The PDK used here is IHP SG13G2 with a modified .lib file: the timing, capacitance and power values were changed, while the .lef, .gds and wire RC files are unchanged. All results below are for the modified .lib, and differ from what the original PDK gives.

--- config.mk ---
export PLATFORM = ihp-sg13g2
export DESIGN_NAME = q44_accumulator
export DESIGN_NICKNAME = d
export VERILOG_FILES = /design/src/rtl/q44_accumulator.sv
export SDC_FILE = /design/constraint.sdc
export NUM_CORES = 1
export LEC_CHECK = 0
export ABC_AREA = 1
export BUFFER_PORTS_ARGS = -buffer_cell sg13g2_buf_2
export CAP_MARGIN = 20
export CORE_ASPECT_RATIO = 1.2
export CORE_MARGIN = 20
export CORE_UTILIZATION = 40
export CTS_CLUSTER_SIZE = 7
export DETAILED_ROUTE_END_ITERATION = 10
export LIB_FILES = /design/modified/sg13g2_stdcell_typ_1p20V_25C.lib
export PLACE_DENSITY = 0.67
export RECOVER_POWER = 25
export SLEW_MARGIN = 15
export SYNTH_ARGS = -nofsm -noshare
export SYNTH_HDL_FRONTEND = slang
export SYNTH_SLANG_ARGS = --single-unit
--- constraint.sdc ---
create_clock -name clk -period 4.35 [get_ports clk]
set_input_delay 0 -clock clk [delete_from_list [all_inputs] [get_ports clk]]
set_output_delay 0 -clock clk [all_outputs]
set_load 0.02 [all_outputs]
--- src/rtl/q44_accumulator.sv ---
// -----------------------------------------------------------------------------
// q44_accumulator
//
// Sums every LEN consecutive accepted signed Q4.4 samples in a wide
// accumulator and emits the sum saturated back to Q4.4, with a flag that
// reports clamping. The result is held until the consumer accepts it.
//
// Parameters:
//   LEN    samples summed per result (>= 1)
//   ACC_W  accumulator width, >= 8 + ceil(log2(LEN)) so it never wraps
//
// Ports:
//   clk        system clock, rising-edge
//   rst_n      asynchronous reset, active-low
//   clr        synchronous clear of the partial sum (priority over accept)
//   din        sample, signed Q4.4
//   in_valid   din valid this cycle
//   in_ready   block can accept din this cycle
//   dout       result, signed Q4.4, saturated
//   ovf        true sum of the current result was outside [-128, 127] LSB
//   out_valid  dout/ovf hold a result
//   out_ready  consumer accepts the result this cycle
// -----------------------------------------------------------------------------
module q44_accumulator #(
  parameter int LEN   = 4,
  parameter int ACC_W = 12
) (
  input  logic       clk,
  input  logic       rst_n,
  input  logic       clr,
  input  logic [7:0] din,
  input  logic       in_valid,
  output logic       in_ready,
  output logic [7:0] dout,
  output logic       ovf,
  output logic       out_valid,
  input  logic       out_ready
);

  localparam int CNT_W = (LEN > 1) ? $clog2(LEN) : 1;
  localparam logic [CNT_W-1:0]        LAST_CNT = CNT_W'(LEN - 1);
  localparam logic signed [ACC_W-1:0] Q_MAX    = ACC_W'(127);
  localparam logic signed [ACC_W-1:0] Q_MIN    = ACC_W'(-128);

  logic signed [ACC_W-1:0] acc;
  logic signed [ACC_W-1:0] din_ext;
  logic signed [ACC_W-1:0] sum;
  logic [CNT_W-1:0]        cnt;
  logic                    accept;
  logic                    last;
  logic [7:0]              sat_val;
  logic                    sat_hit;

  // A slot opens when no result is pending or the pending one drains this
  // edge; clr blocks input so a cleared cycle never absorbs a sample.
  assign in_ready = !clr && (!out_valid || out_ready);
  assign accept   = in_valid && in_ready;
  assign last     = (cnt == LAST_CNT);

  assign din_ext  = ACC_W'($signed(din));
  assign sum      = acc + din_ext;

  // NOTE: every output gets a default before the if-chain so no path leaves
  // a variable unassigned, which would infer a latch.
  always_comb begin
    sat_val = sum[7:0];
    sat_hit = 1'b0;
    if (sum > Q_MAX) begin
      sat_val = 8'h7F;
      sat_hit = 1'b1;
    end else if (sum < Q_MIN) begin
      sat_val = 8'h80;
      sat_hit = 1'b1;
    end
  end

  // Partial-sum state.
  // NOTE: sequential state uses non-blocking assignments so every register
  // samples pre-edge values regardless of statement order.
  always_ff @(posedge clk or negedge rst_n) begin
    if (!rst_n) begin
      acc <= '0;
      cnt <= '0;
    end else if (clr) begin
      acc <= '0;
      cnt <= '0;
    end else if (accept) begin
      if (last) begin
        acc <= '0;
        cnt <= '0;
      end else begin
        acc <= sum;
        cnt <= cnt + CNT_W'(1);
      end
    end
  end

  // Result register. A drain and a final accept on the same edge reload the
  // output with the new result and keep out_valid high (no bubble); the later
  // assignment wins in that case.
  always_ff @(posedge clk or negedge rst_n) begin
    if (!rst_n) begin
      dout      <= 8'h00;
      ovf       <= 1'b0;
      out_valid <= 1'b0;
    end else begin
      if (out_valid && out_ready) begin
        out_valid <= 1'b0;
      end
      if (accept && last) begin
        dout      <= sat_val;
        ovf       <= sat_hit;
        out_valid <= 1'b1;
      end
    end
  end

endmodule

--- ihp-sg13g2_excerpts/config.mk ---
# Excerpt of ihp-sg13g2/config.mk
# A value set with ?= is a default, which the design's own settings replace.
export DONT_USE_CELLS += \
sg13g2_lgcp_1 \
sg13g2_sighold \
sg13g2_slgcp_1 \
sg13g2_dfrbp_2
export CORE_MARGIN ?= 17.5
export PLACE_DENSITY ?= 0.65
export MIN_ROUTING_LAYER    ?= Metal2
export MAX_ROUTING_LAYER    ?= Metal5
--- ihp-sg13g2_excerpts/tech.lef ---
# Excerpt of ihp-sg13g2/lef/sg13g2_tech.lef
LAYER Metal2
  TYPE ROUTING ;
  DIRECTION VERTICAL ;
  PITCH 0.48 ;
  WIDTH 0.20 ;
END Metal2
LAYER Metal3
  TYPE ROUTING ;
  DIRECTION HORIZONTAL ;
  PITCH 0.42 ;
  WIDTH 0.20 ;
END Metal3
LAYER Metal4
  TYPE ROUTING ;
  DIRECTION VERTICAL ;
  PITCH 0.48 ;
  WIDTH 0.20 ;
END Metal4
LAYER Metal5
  TYPE ROUTING ;
  DIRECTION HORIZONTAL ;
  PITCH 0.42 ;
  WIDTH 0.20 ;
END Metal5
# Excerpt of ihp-sg13g2/lef/sg13g2_stdcell.lef
SITE CoreSite
  CLASS CORE ;
  SIZE 0.48 BY 3.78 ;
END CoreSite
--- ihp-sg13g2_excerpts/setRC.tcl ---
# Excerpt of ihp-sg13g2/setRC.tcl
# kohm/um and pF/um, for estimates until the routed wires are extracted.
set_layer_rc -layer Metal2 -resistance 2.53519E-03 -capacitance 1.69121E-04
set_layer_rc -layer Metal3 -resistance 1.54329E-03 -capacitance 1.82832E-04
set_layer_rc -layer Metal4 -resistance 6.31424E-04 -capacitance 1.66454E-04
set_layer_rc -layer Metal5 -resistance 6.84051E-04 -capacitance 8.57431E-05
set_wire_rc -signal -resistance 2.07259E-03 -capacitance 1.73072E-04
set_wire_rc -clock -resistance 2.48603E-03 -capacitance 1.44812E-04
--- ihp-sg13g2_excerpts/modified/cells.lib ---
/* modified .lib: these are not the original PDK's values */
/* An excerpt, not the whole library; the values are the modified ones that the flow read. It holds,
   for a selection of cell families, the type with the most total area after synthesis. It also
   covers part of the worst setup path after synthesis. Some of that path's arcs have their delay
   table, with only the index points near the path's slews and loads. The other tables are samples,
   cut to their first index points. Other cells, attributes and tables are omitted. */
/* /design/modified/sg13g2_stdcell_typ_1p20V_25C.lib (modified) */
library (sg13g2_stdcell_typ_1p20V_25C) {
  delay_model : table_lookup;
  capacitive_load_unit (1,pf);
  leakage_power_unit : "1pW";
  time_unit : "1ns";
  voltage_unit : "1V";
  nom_voltage : 1.2;
  power_lut_template (POWER_7x7ds1) {
    variable_1 : input_transition_time;
    variable_2 : total_output_net_capacitance;
  }
  lu_table_template (TIMING_DELAY_7x7ds1) {
    variable_1 : input_net_transition;
    variable_2 : total_output_net_capacitance;
  }
  power_lut_template (passive_POWER_7x1ds1) {
    variable_1 : input_transition_time;
  }
  cell (sg13g2_a21oi_1) {
    area : 9.072;
    cell_leakage_power : 115.622;
    pin (Y) {
      direction : "output";
      function : "!((A1*A2)+B1)";
      timing () {
        related_pin : "A1";
        timing_sense : negative_unate;
        timing_type : combinational;
        cell_rise (TIMING_DELAY_7x7ds1) {
          index_1 ("0.0186, 0.0966");
          index_2 ("0.001, 0.0234, 0.039");
          values ( \
            "0.0469102, 0.178703, 0.268736", \
            "0.0726478, 0.211162, 0.301619" \
          );
        }
      }
    }
    pin (A1) {
      direction : "input";
      capacitance : 0.00265225;
    }
    pin (A2) {
      direction : "input";
      capacitance : 0.00268355;
    }
    pin (B1) {
      direction : "input";
      capacitance : 0.0025329;
    }
  }
  cell (sg13g2_and2_1) {
    area : 9.072;
    cell_leakage_power : 94.9509;
    pin (X) {
      direction : "output";
      function : "(A*B)";
      timing () {
        related_pin : "A";
        timing_sense : positive_unate;
        timing_type : combinational;
        cell_rise (TIMING_DELAY_7x7ds1) {
          index_1 ("0.0186, 0.0966, 0.174");
          index_2 ("0.001, 0.0234, 0.039");
          values ( \
            "0.052375, 0.106715, 0.14124", \
            "0.0778049, 0.132914, 0.167379", \
            "0.0944927, 0.150254, 0.184898" \
          );
        }
      }
    }
    pin (A) {
      direction : "input";
      capacitance : 0.00231373;
    }
    pin (B) {
      direction : "input";
      capacitance : 0.00230787;
    }
  }
  cell (sg13g2_buf_16) {
    area : 45.36;
    cell_leakage_power : 955.919;
    pin (X) {
      direction : "output";
      function : "A";
      timing () {
        related_pin : "A";
        timing_sense : positive_unate;
        timing_type : combinational;
        cell_rise (TIMING_DELAY_7x7ds1) {
          index_1 ("0.0186, 0.0966, 0.174");
          index_2 ("0.001, 0.3744");
          values ( \
            "0.0593278, 0.137739", \
            "0.0992266, 0.178903", \
            "0.125108, 0.20692" \
          );
        }
      }
    }
    pin (A) {
      direction : "input";
      capacitance : 0.0221649;
    }
  }
  cell (sg13g2_dfrbpq_1) {
    area : 48.9888;
    cell_leakage_power : 627.935;
    pin (Q) {
      direction : "output";
      function : "IQ";
      timing () {
        related_pin : "CLK";
        timing_sense : non_unate;
        timing_type : rising_edge;
        cell_fall (TIMING_DELAY_7x7ds1) {
          index_1 ("0.0186, 0.0966, 0.174");
          index_2 ("0.001, 0.0234");
          values ( \
            "0.208285, 0.282309", \
            "0.259057, 0.333252", \
            "0.293189, 0.367344" \
          );
        }
      }
    }
    pin (CLK) {
      direction : "input";
      capacitance : 0.0034344;
      internal_power () {
        rise_power (passive_POWER_7x1ds1) {
          index_1 ("0.0186, 0.0966");
          values ( \
            "0.0171225, 0.0165238" \
          );
        }
      }
    }
    pin (D) {
      direction : "input";
      capacitance : 0.00176033;
    }
    pin (RESET_B) {
      direction : "input";
      capacitance : 0.00630746;
    }
    ff (IQ,IQN) {
      clear : "RESET_B'";
      clocked_on : "CLK";
      next_state : "D";
    }
  }
  cell (sg13g2_inv_1) {
    area : 5.4432;
    cell_leakage_power : 50.4026;
    pin (Y) {
      direction : "output";
      function : "!(A)";
      timing () {
        related_pin : "A";
        timing_sense : negative_unate;
        timing_type : combinational;
        cell_fall (TIMING_DELAY_7x7ds1) {
          index_1 ("0.0186, 0.0966, 0.174");
          index_2 ("0.001, 0.0234");
          values ( \
            "0.027042, 0.0981216", \
            "0.0539705, 0.160276", \
            "0.0685532, 0.206577" \
          );
        }
      }
    }
    pin (A) {
      direction : "input";
      capacitance : 0.0031542;
    }
  }
  cell (sg13g2_nand2_1) {
    area : 7.2576;
    cell_leakage_power : 93.4324;
    pin (Y) {
      direction : "output";
      function : "!(A*B)";
      timing () {
        related_pin : "B";
        timing_sense : negative_unate;
        timing_type : combinational;
        cell_fall (TIMING_DELAY_7x7ds1) {
          index_1 ("0.0186, 0.0966");
          index_2 ("0.001, 0.0234");
          values ( \
            "0.0308536, 0.112794", \
            "0.0525311, 0.145253" \
          );
        }
      }
      internal_power () {
        related_pin : "B";
        rise_power (POWER_7x7ds1) {
          index_1 ("0.0186, 0.0966");
          index_2 ("0.001, 0.0234, 0.039");
          values ( \
            "0.00205242, 0.00220766, 0.00218169", \
            "0.00189191, 0.00206443, 0.00206989" \
          );
        }
      }
    }
    pin (A) {
      direction : "input";
      capacitance : 0.00268391;
    }
    pin (B) {
      direction : "input";
      capacitance : 0.00276965;
    }
  }
  cell (sg13g2_nor2_1) {
    area : 7.2576;
    cell_leakage_power : 70.485;
    pin (Y) {
      direction : "output";
      function : "!(A+B)";
    }
    pin (A) {
      direction : "input";
      capacitance : 0.00325353;
    }
    pin (B) {
      direction : "input";
      capacitance : 0.00312339;
    }
  }
  cell (sg13g2_nor3_2) {
    area : 16.3296;
    pin (Y) {
      direction : "output";
      function : "!(A+B+C)";
      timing () {
        related_pin : "C";
        timing_sense : negative_unate;
        timing_type : combinational;
        cell_rise (TIMING_DELAY_7x7ds1) {
          index_1 ("0.0966, 0.174, 0.3294");
          index_2 ("0.001, 0.0468");
          values ( \
            "0.0778707, 0.31678", \
            "0.093846, 0.351062", \
            "0.115795, 0.417545" \
          );
        }
      }
    }
    pin (A) {
      direction : "input";
      capacitance : 0.00616287;
    }
    pin (B) {
      direction : "input";
      capacitance : 0.00615443;
    }
    pin (C) {
      direction : "input";
      capacitance : 0.00596188;
    }
  }
  cell (sg13g2_o21ai_1) {
    area : 9.072;
    cell_leakage_power : 129.173;
    pin (Y) {
      direction : "output";
      function : "!((A1+A2)*B1)";
      timing () {
        related_pin : "A1";
        timing_sense : negative_unate;
        timing_type : combinational;
        cell_rise (TIMING_DELAY_7x7ds1) {
          index_1 ("0.0186, 0.0966, 0.174");
          index_2 ("0.001, 0.0234, 0.039");
          values ( \
            "0.0481259, 0.161011, 0.238308", \
            "0.0686508, 0.184343, 0.261844", \
            "0.0819965, 0.204311, 0.282095" \
          );
        }
      }
    }
    pin (A1) {
      direction : "input";
      capacitance : 0.00448416;
    }
    pin (A2) {
      direction : "input";
      capacitance : 0.004443;
    }
    pin (B1) {
      direction : "input";
      capacitance : 0.00426881;
    }
  }
  cell (sg13g2_xor2_1) {
    area : 14.5152;
    cell_leakage_power : 227.325;
    pin (X) {
      direction : "output";
      function : "(A^B)";
      timing () {
        related_pin : "A";
        timing_sense : non_unate;
        timing_type : combinational;
        cell_rise (TIMING_DELAY_7x7ds1) {
          index_1 ("0.0186, 0.0966");
          index_2 ("0.001, 0.0234, 0.039");
          values ( \
            "0.0722332, 0.23452, 0.345671", \
            "0.107428, 0.275233, 0.386745" \
          );
        }
      }
      internal_power () {
        related_pin : "B";
        rise_power (POWER_7x7ds1) {
          index_1 ("0.0186, 0.0966, 0.174");
          index_2 ("0.001, 0.0234");
          values ( \
            "0.0114292, 0.0107557", \
            "0.0103083, 0.0102191", \
            "0.010058, 0.0100921" \
          );
        }
      }
    }
    pin (A) {
      direction : "input";
      capacitance : 0.00586018;
    }
    pin (B) {
      direction : "input";
      capacitance : 0.00523832;
    }
  }
}
# results with the modified .lib
-- The excerpt's cells in the synthesized netlist
- instances and area (cell type ; number ; area of all instances (um2)):
    dfrbpq_1 ; 24 ; 1175.7
    nand2_1 ; 50 ; 362.9
    xor2_1 ; 11 ; 159.7
    o21ai_1 ; 17 ; 154.2
    nor2_1 ; 18 ; 130.6
    inv_1 ; 22 ; 119.8
    a21oi_1 ; 5 ; 45.4
    buf_16 ; 1 ; 45.4
    and2_1 ; 2 ; 18.1
    nor3_2 ; 1 ; 16.3
    other types (10) ; 46 ; 471.7
    all cells ; 197 ; 2699.8

-- Cell delays on the worst setup path before layout
Ideal clock, no wire load.
- path type: reg-to-reg
- clock arrival at the launching flip-flop: 0.0000 ns
- arc by arc (cell type ; pins ; edge in and out ; slew at the input (ns) ; load capacitance (pF) ; arc delay (ns)):
    dfrbpq_1 ; CLK -> Q ; rise -> fall ; 0.0000 ; 0.0224 ; 0.2668
    nor2b_1 ; B_N -> Y ; fall -> fall ; 0.1024 ; 0.0051 ; 0.1165
    nor2_1 ; B -> Y ; fall -> rise ; 0.0360 ; 0.0227 ; 0.1922
    nand2_1 ; A -> Y ; rise -> fall ; 0.2265 ; 0.0140 ; 0.1388
    nor3_2 ; C -> Y ; fall -> rise ; 0.1092 ; 0.0122 ; 0.1395
    inv_1 ; A -> Y ; rise -> fall ; 0.1379 ; 0.0066 ; 0.0927
    nor2_1 ; A -> Y ; fall -> rise ; 0.0655 ; 0.0029 ; 0.0756
    nand2_1 ; B -> Y ; rise -> fall ; 0.0571 ; 0.0030 ; 0.0495
    nor2b_1 ; A -> Y ; fall -> rise ; 0.0299 ; 0.0027 ; 0.0549
    nand2_1 ; A -> Y ; rise -> fall ; 0.0490 ; 0.0051 ; 0.0506
    nand2_2 ; B -> Y ; fall -> rise ; 0.0409 ; 0.0217 ; 0.0560
    nand2_1 ; A -> Y ; rise -> fall ; 0.0538 ; 0.0026 ; 0.0422
    nand3_1 ; A -> Y ; fall -> rise ; 0.0329 ; 0.0018 ; 0.0284
- arrival time: 1.3038 ns
- data required time: 4.1908 ns
- slack: 2.8870 ns

# results with the modified .lib
==> results.toml <==
[die]
nWellTaps = 0
placementRows = 23
fp.dieH_um = 130
dieArea_mm2 = 0.0149
start_util_pct = 41.7
io_pins = 24
die_w_um = 115
coreArea_mm2 = 0.00647

[power]
power_density_mw_per_mm2 = 337
seqPwrFrac_pct = 63.8
switching_share_pct = 21.8
vdd_ir_drop_max_mv = 3.20
p_sw_mw = 0.219
power.internal_mw = 0.785
pwr-share-comb_pct = 24.8
p_leak_nw = 192
p_clk_share_pct = 11.3

[global_routing]
grt_pass1_wl_mm = 7.50
busiest_layer = "Metal2"
metal3_usage_pct = 6.98
grt_use_total_pct = 4.55
grt_overflow = 0
use_metal4_pct = 0
first_global_vias = 1304
grt_max_degree = 9
antenna_found_initial = 0
use_metal2_pct = 11.6

[route]
metal3_wirelength_mm = 1.99
drt_iter0_drc = 56
drt_wl_total_mm = 4.69
drc = 0
routedWlPerCell_um = 20.4
via_per_inst = 5.57
ant_nets = 0
num_vias = 1280
drt-metal2-wl_mm = 2.65
wl_metal4_um = 44
dr.pass1.iters = 4

[logic_synthesis]
synth_comb_area_leader = "simple AND/OR/NAND/NOR gates"
syn_inst = 197
yosysTopAreaCell = "dfrbpq_1"
ys.flop_type = "dfrbpq_1"
avgSynthCellArea_um2 = 13.7
yosys_warnings = 1
synth_seq_cells = 24
syn-num-nets = 210
synth.most_common_cell = "nand2_1"
netlist_area_mm2 = 0.00270
synth_top_area_share_pct = 43.5
ys_seq_area_share_pct = 43.5
synth_mux_area_share_pct = 0
yosys.area_share.simple_pct = 33.7
synth.area.top_cells = "dfrbpq_1 (44%), nand2_1 (13%), nand3_1 (6.4%)"
synth_compound_area_share_pct = 8.74
synth.distinct_cells = 20
synthTopCellsByCount = "nand2_1 (50), dfrbpq_1 (24), inv_1 (22)"
synth_xor_area_share_pct = 6.99

[sta]
fin_crit_ns = 1.67
slew_violations = 0
setup_viol_count_final = 0
hold_viol_final = 0
drv_fanout = 0
finalCritPeriodShare_pct = 38.3
tightest_slew_ns = 0.310
rsz0062_at_grt = "false"
setup_ws_ns = 2.68
slew_headroom_pct = 87.6
tns_ns = 0
clock_skew_ns = 0.00652
fmax_mhz = 600

[cells_and_area]
n_fill_cell = 424
finalNetCount = 245
area_growth_syn_to_layout_pct = 10.3
multi_input_area_mm2 = 0.00134
diodes = 0
ff_latch_area_mm2 = 0.00118
finalInstanceArea_mm2 = 0.00298
drive_above_1_share_pct = 17.4

[cts]
cts.path.max_buffers = 2
cts_root_buf = "buf_4"
clkSinkCount = 24
clk_latency_ns = 0.22
cts_tree = "built"
cts_buffers = 5
cts.repair.resized = 0
h-tree-depth = 2
path_clk_slew_ns = 0.05

[placed_design]
place_ws_ns = 2.70
io_buffer_count = 23
dpl_cell_area_mm2 = 0.00289
gp_congestion = 0.486
hpwl_mm = 3.79

[setup_path]
worst_ep_arrival_time_ns = 1.72
cp.required_ns = 4.40
r2r_cells = 17
crit_fanout = 7
critical_path_depth = 17
crit_buf_inv = 0
path_cells = "xor2_1 > nand2_1 > nand2_2 > nand2_2 > nand2_2 > nand2_2 > nand2_2 > nand3_1 > nand2_2 > nand2_2 > nand2_2 > nand3_1 > nand2_1 > nand2_2 > nand2_2 > nand3_1 > nand3_1"
max_stage_delay_ns = 0.28
endpoint_kind = "flip-flop"
crit_type = "reg2reg"
timing.critical_path.mode_cell = "nand2_2"
startpoint_type = "flip-flop"
cp_top_family = "simple AND/OR/NAND/NOR gates"
critPathSlowestCell = "dfrbpq_1"

[outcome]
status = "finished clean"

[hold_path]
hold_class = "in2reg"
whs_path_depth = 3

[run]
drv_cap = 0
## path summary, 6_finish.rpt
| kind | from | to | slack (ns) |
|---|---|---|---|
| max | acc[2] | dout[2] | 2.68 |
| min | in_valid | cnt[0] | 0.03 |
| max reg2reg | acc[2] | dout[2] | 2.68 |
| min reg2reg | dout[7] | dout[7] | 0.36 |
| max in group asynchronous | rst_n | acc[9] | 3.92 |
| min in group asynchronous | rst_n | acc[0] | 0.05 |
## metal layers
layer | vias up | share of wire [%]
Metal1 | 710 | -
Metal2 | 557 | 57
Metal3 | 13 | 42
Metal4 | 0 | 0.94
Metal5 | - | 0
## worst min-delay path, delay by kind of cell
| kind | cells | cell delay (ns) |
|---|---|---|
| simple gates | 1 | 0.07 |
| buf+inv | 1 | 0.06 |
| compound gates | 1 | 0.07 |
## cell type report
| type | instances | share of cell area (%) |
|---|---|---|
| multi-input combinational | 148 | 44.9 |
| inverter | 22 | 4.02 |
| sequential | 24 | 39.5 |
| timing repair buffer | 31 | 9.20 |
| clock buffer | 5 | 2.44 |
## what timing repair did
item,in CTS,in global routing
hold buffers,1,0
endpoints found under the hold margin,1,0
setup buffers,0,0
## cell families after synthesis
group | Yosys count
AO/OA/AOI/OAI | 25
XOR/XNOR | 13
buffers and inverters | 25
flip-flops | 24
AND/OR/NAND/NOR | 110
## power groups by stage
stage,registers [mW],logic [mW],clock network [mW]
detailed placement,0.648,0.252,0
floorplan,0.663,0.157,0
finish,0.641,0.250,0.114
CTS,0.642,0.253,0.116
global route,0.646,0.276,0.124
global placement,0.649,0.249,0
## cell usage in the layout, fill, tap and decap left out, drive strengths merged
cell type	netlist	final
a22oi	1	1
xor2	11	11
a21oi	5	5
nor3	1	1
dlygate4sd3	0	1
a21o	2	2
o21ai	17	17
buf	3	35
and2	2	2
nand3	19	19
dfrbpq	24	24
xnor2	2	2
nand2	62	62
inv	22	22
nor2b	4	4
nand2b	2	2
nand3b	2	2
nor2	18	18
## per-stage QoR
| stage | instances | hold slack [ns] | power, mW | util (%) |
|---|---|---|---|---|
| 3_5_place_dp | 224 | 0.228 | 0.900 | 44.7 |
| 2_1_floorplan | 197 | 0.0717 | 0.820 | - |
| 3_3_place_gp | 224 | 0.227 | 0.898 | 44.7 |
| 6_report | 230 | 0.0255 | 1.00 | 46.0 |
| 5_1_grt | 230 | 0.0210 | 1.05 | 46.0 |
| 4_1_cts | 230 | 0.0108 | 1.01 | 46.1 |
## state kept, by name, indices dropped and copies added (netlist names)
signal / cells
out_valid: 1
acc: 12
ovf: 1
cnt: 2
dout: 8
No activity file was read; power rests on OpenSTA's default activity.
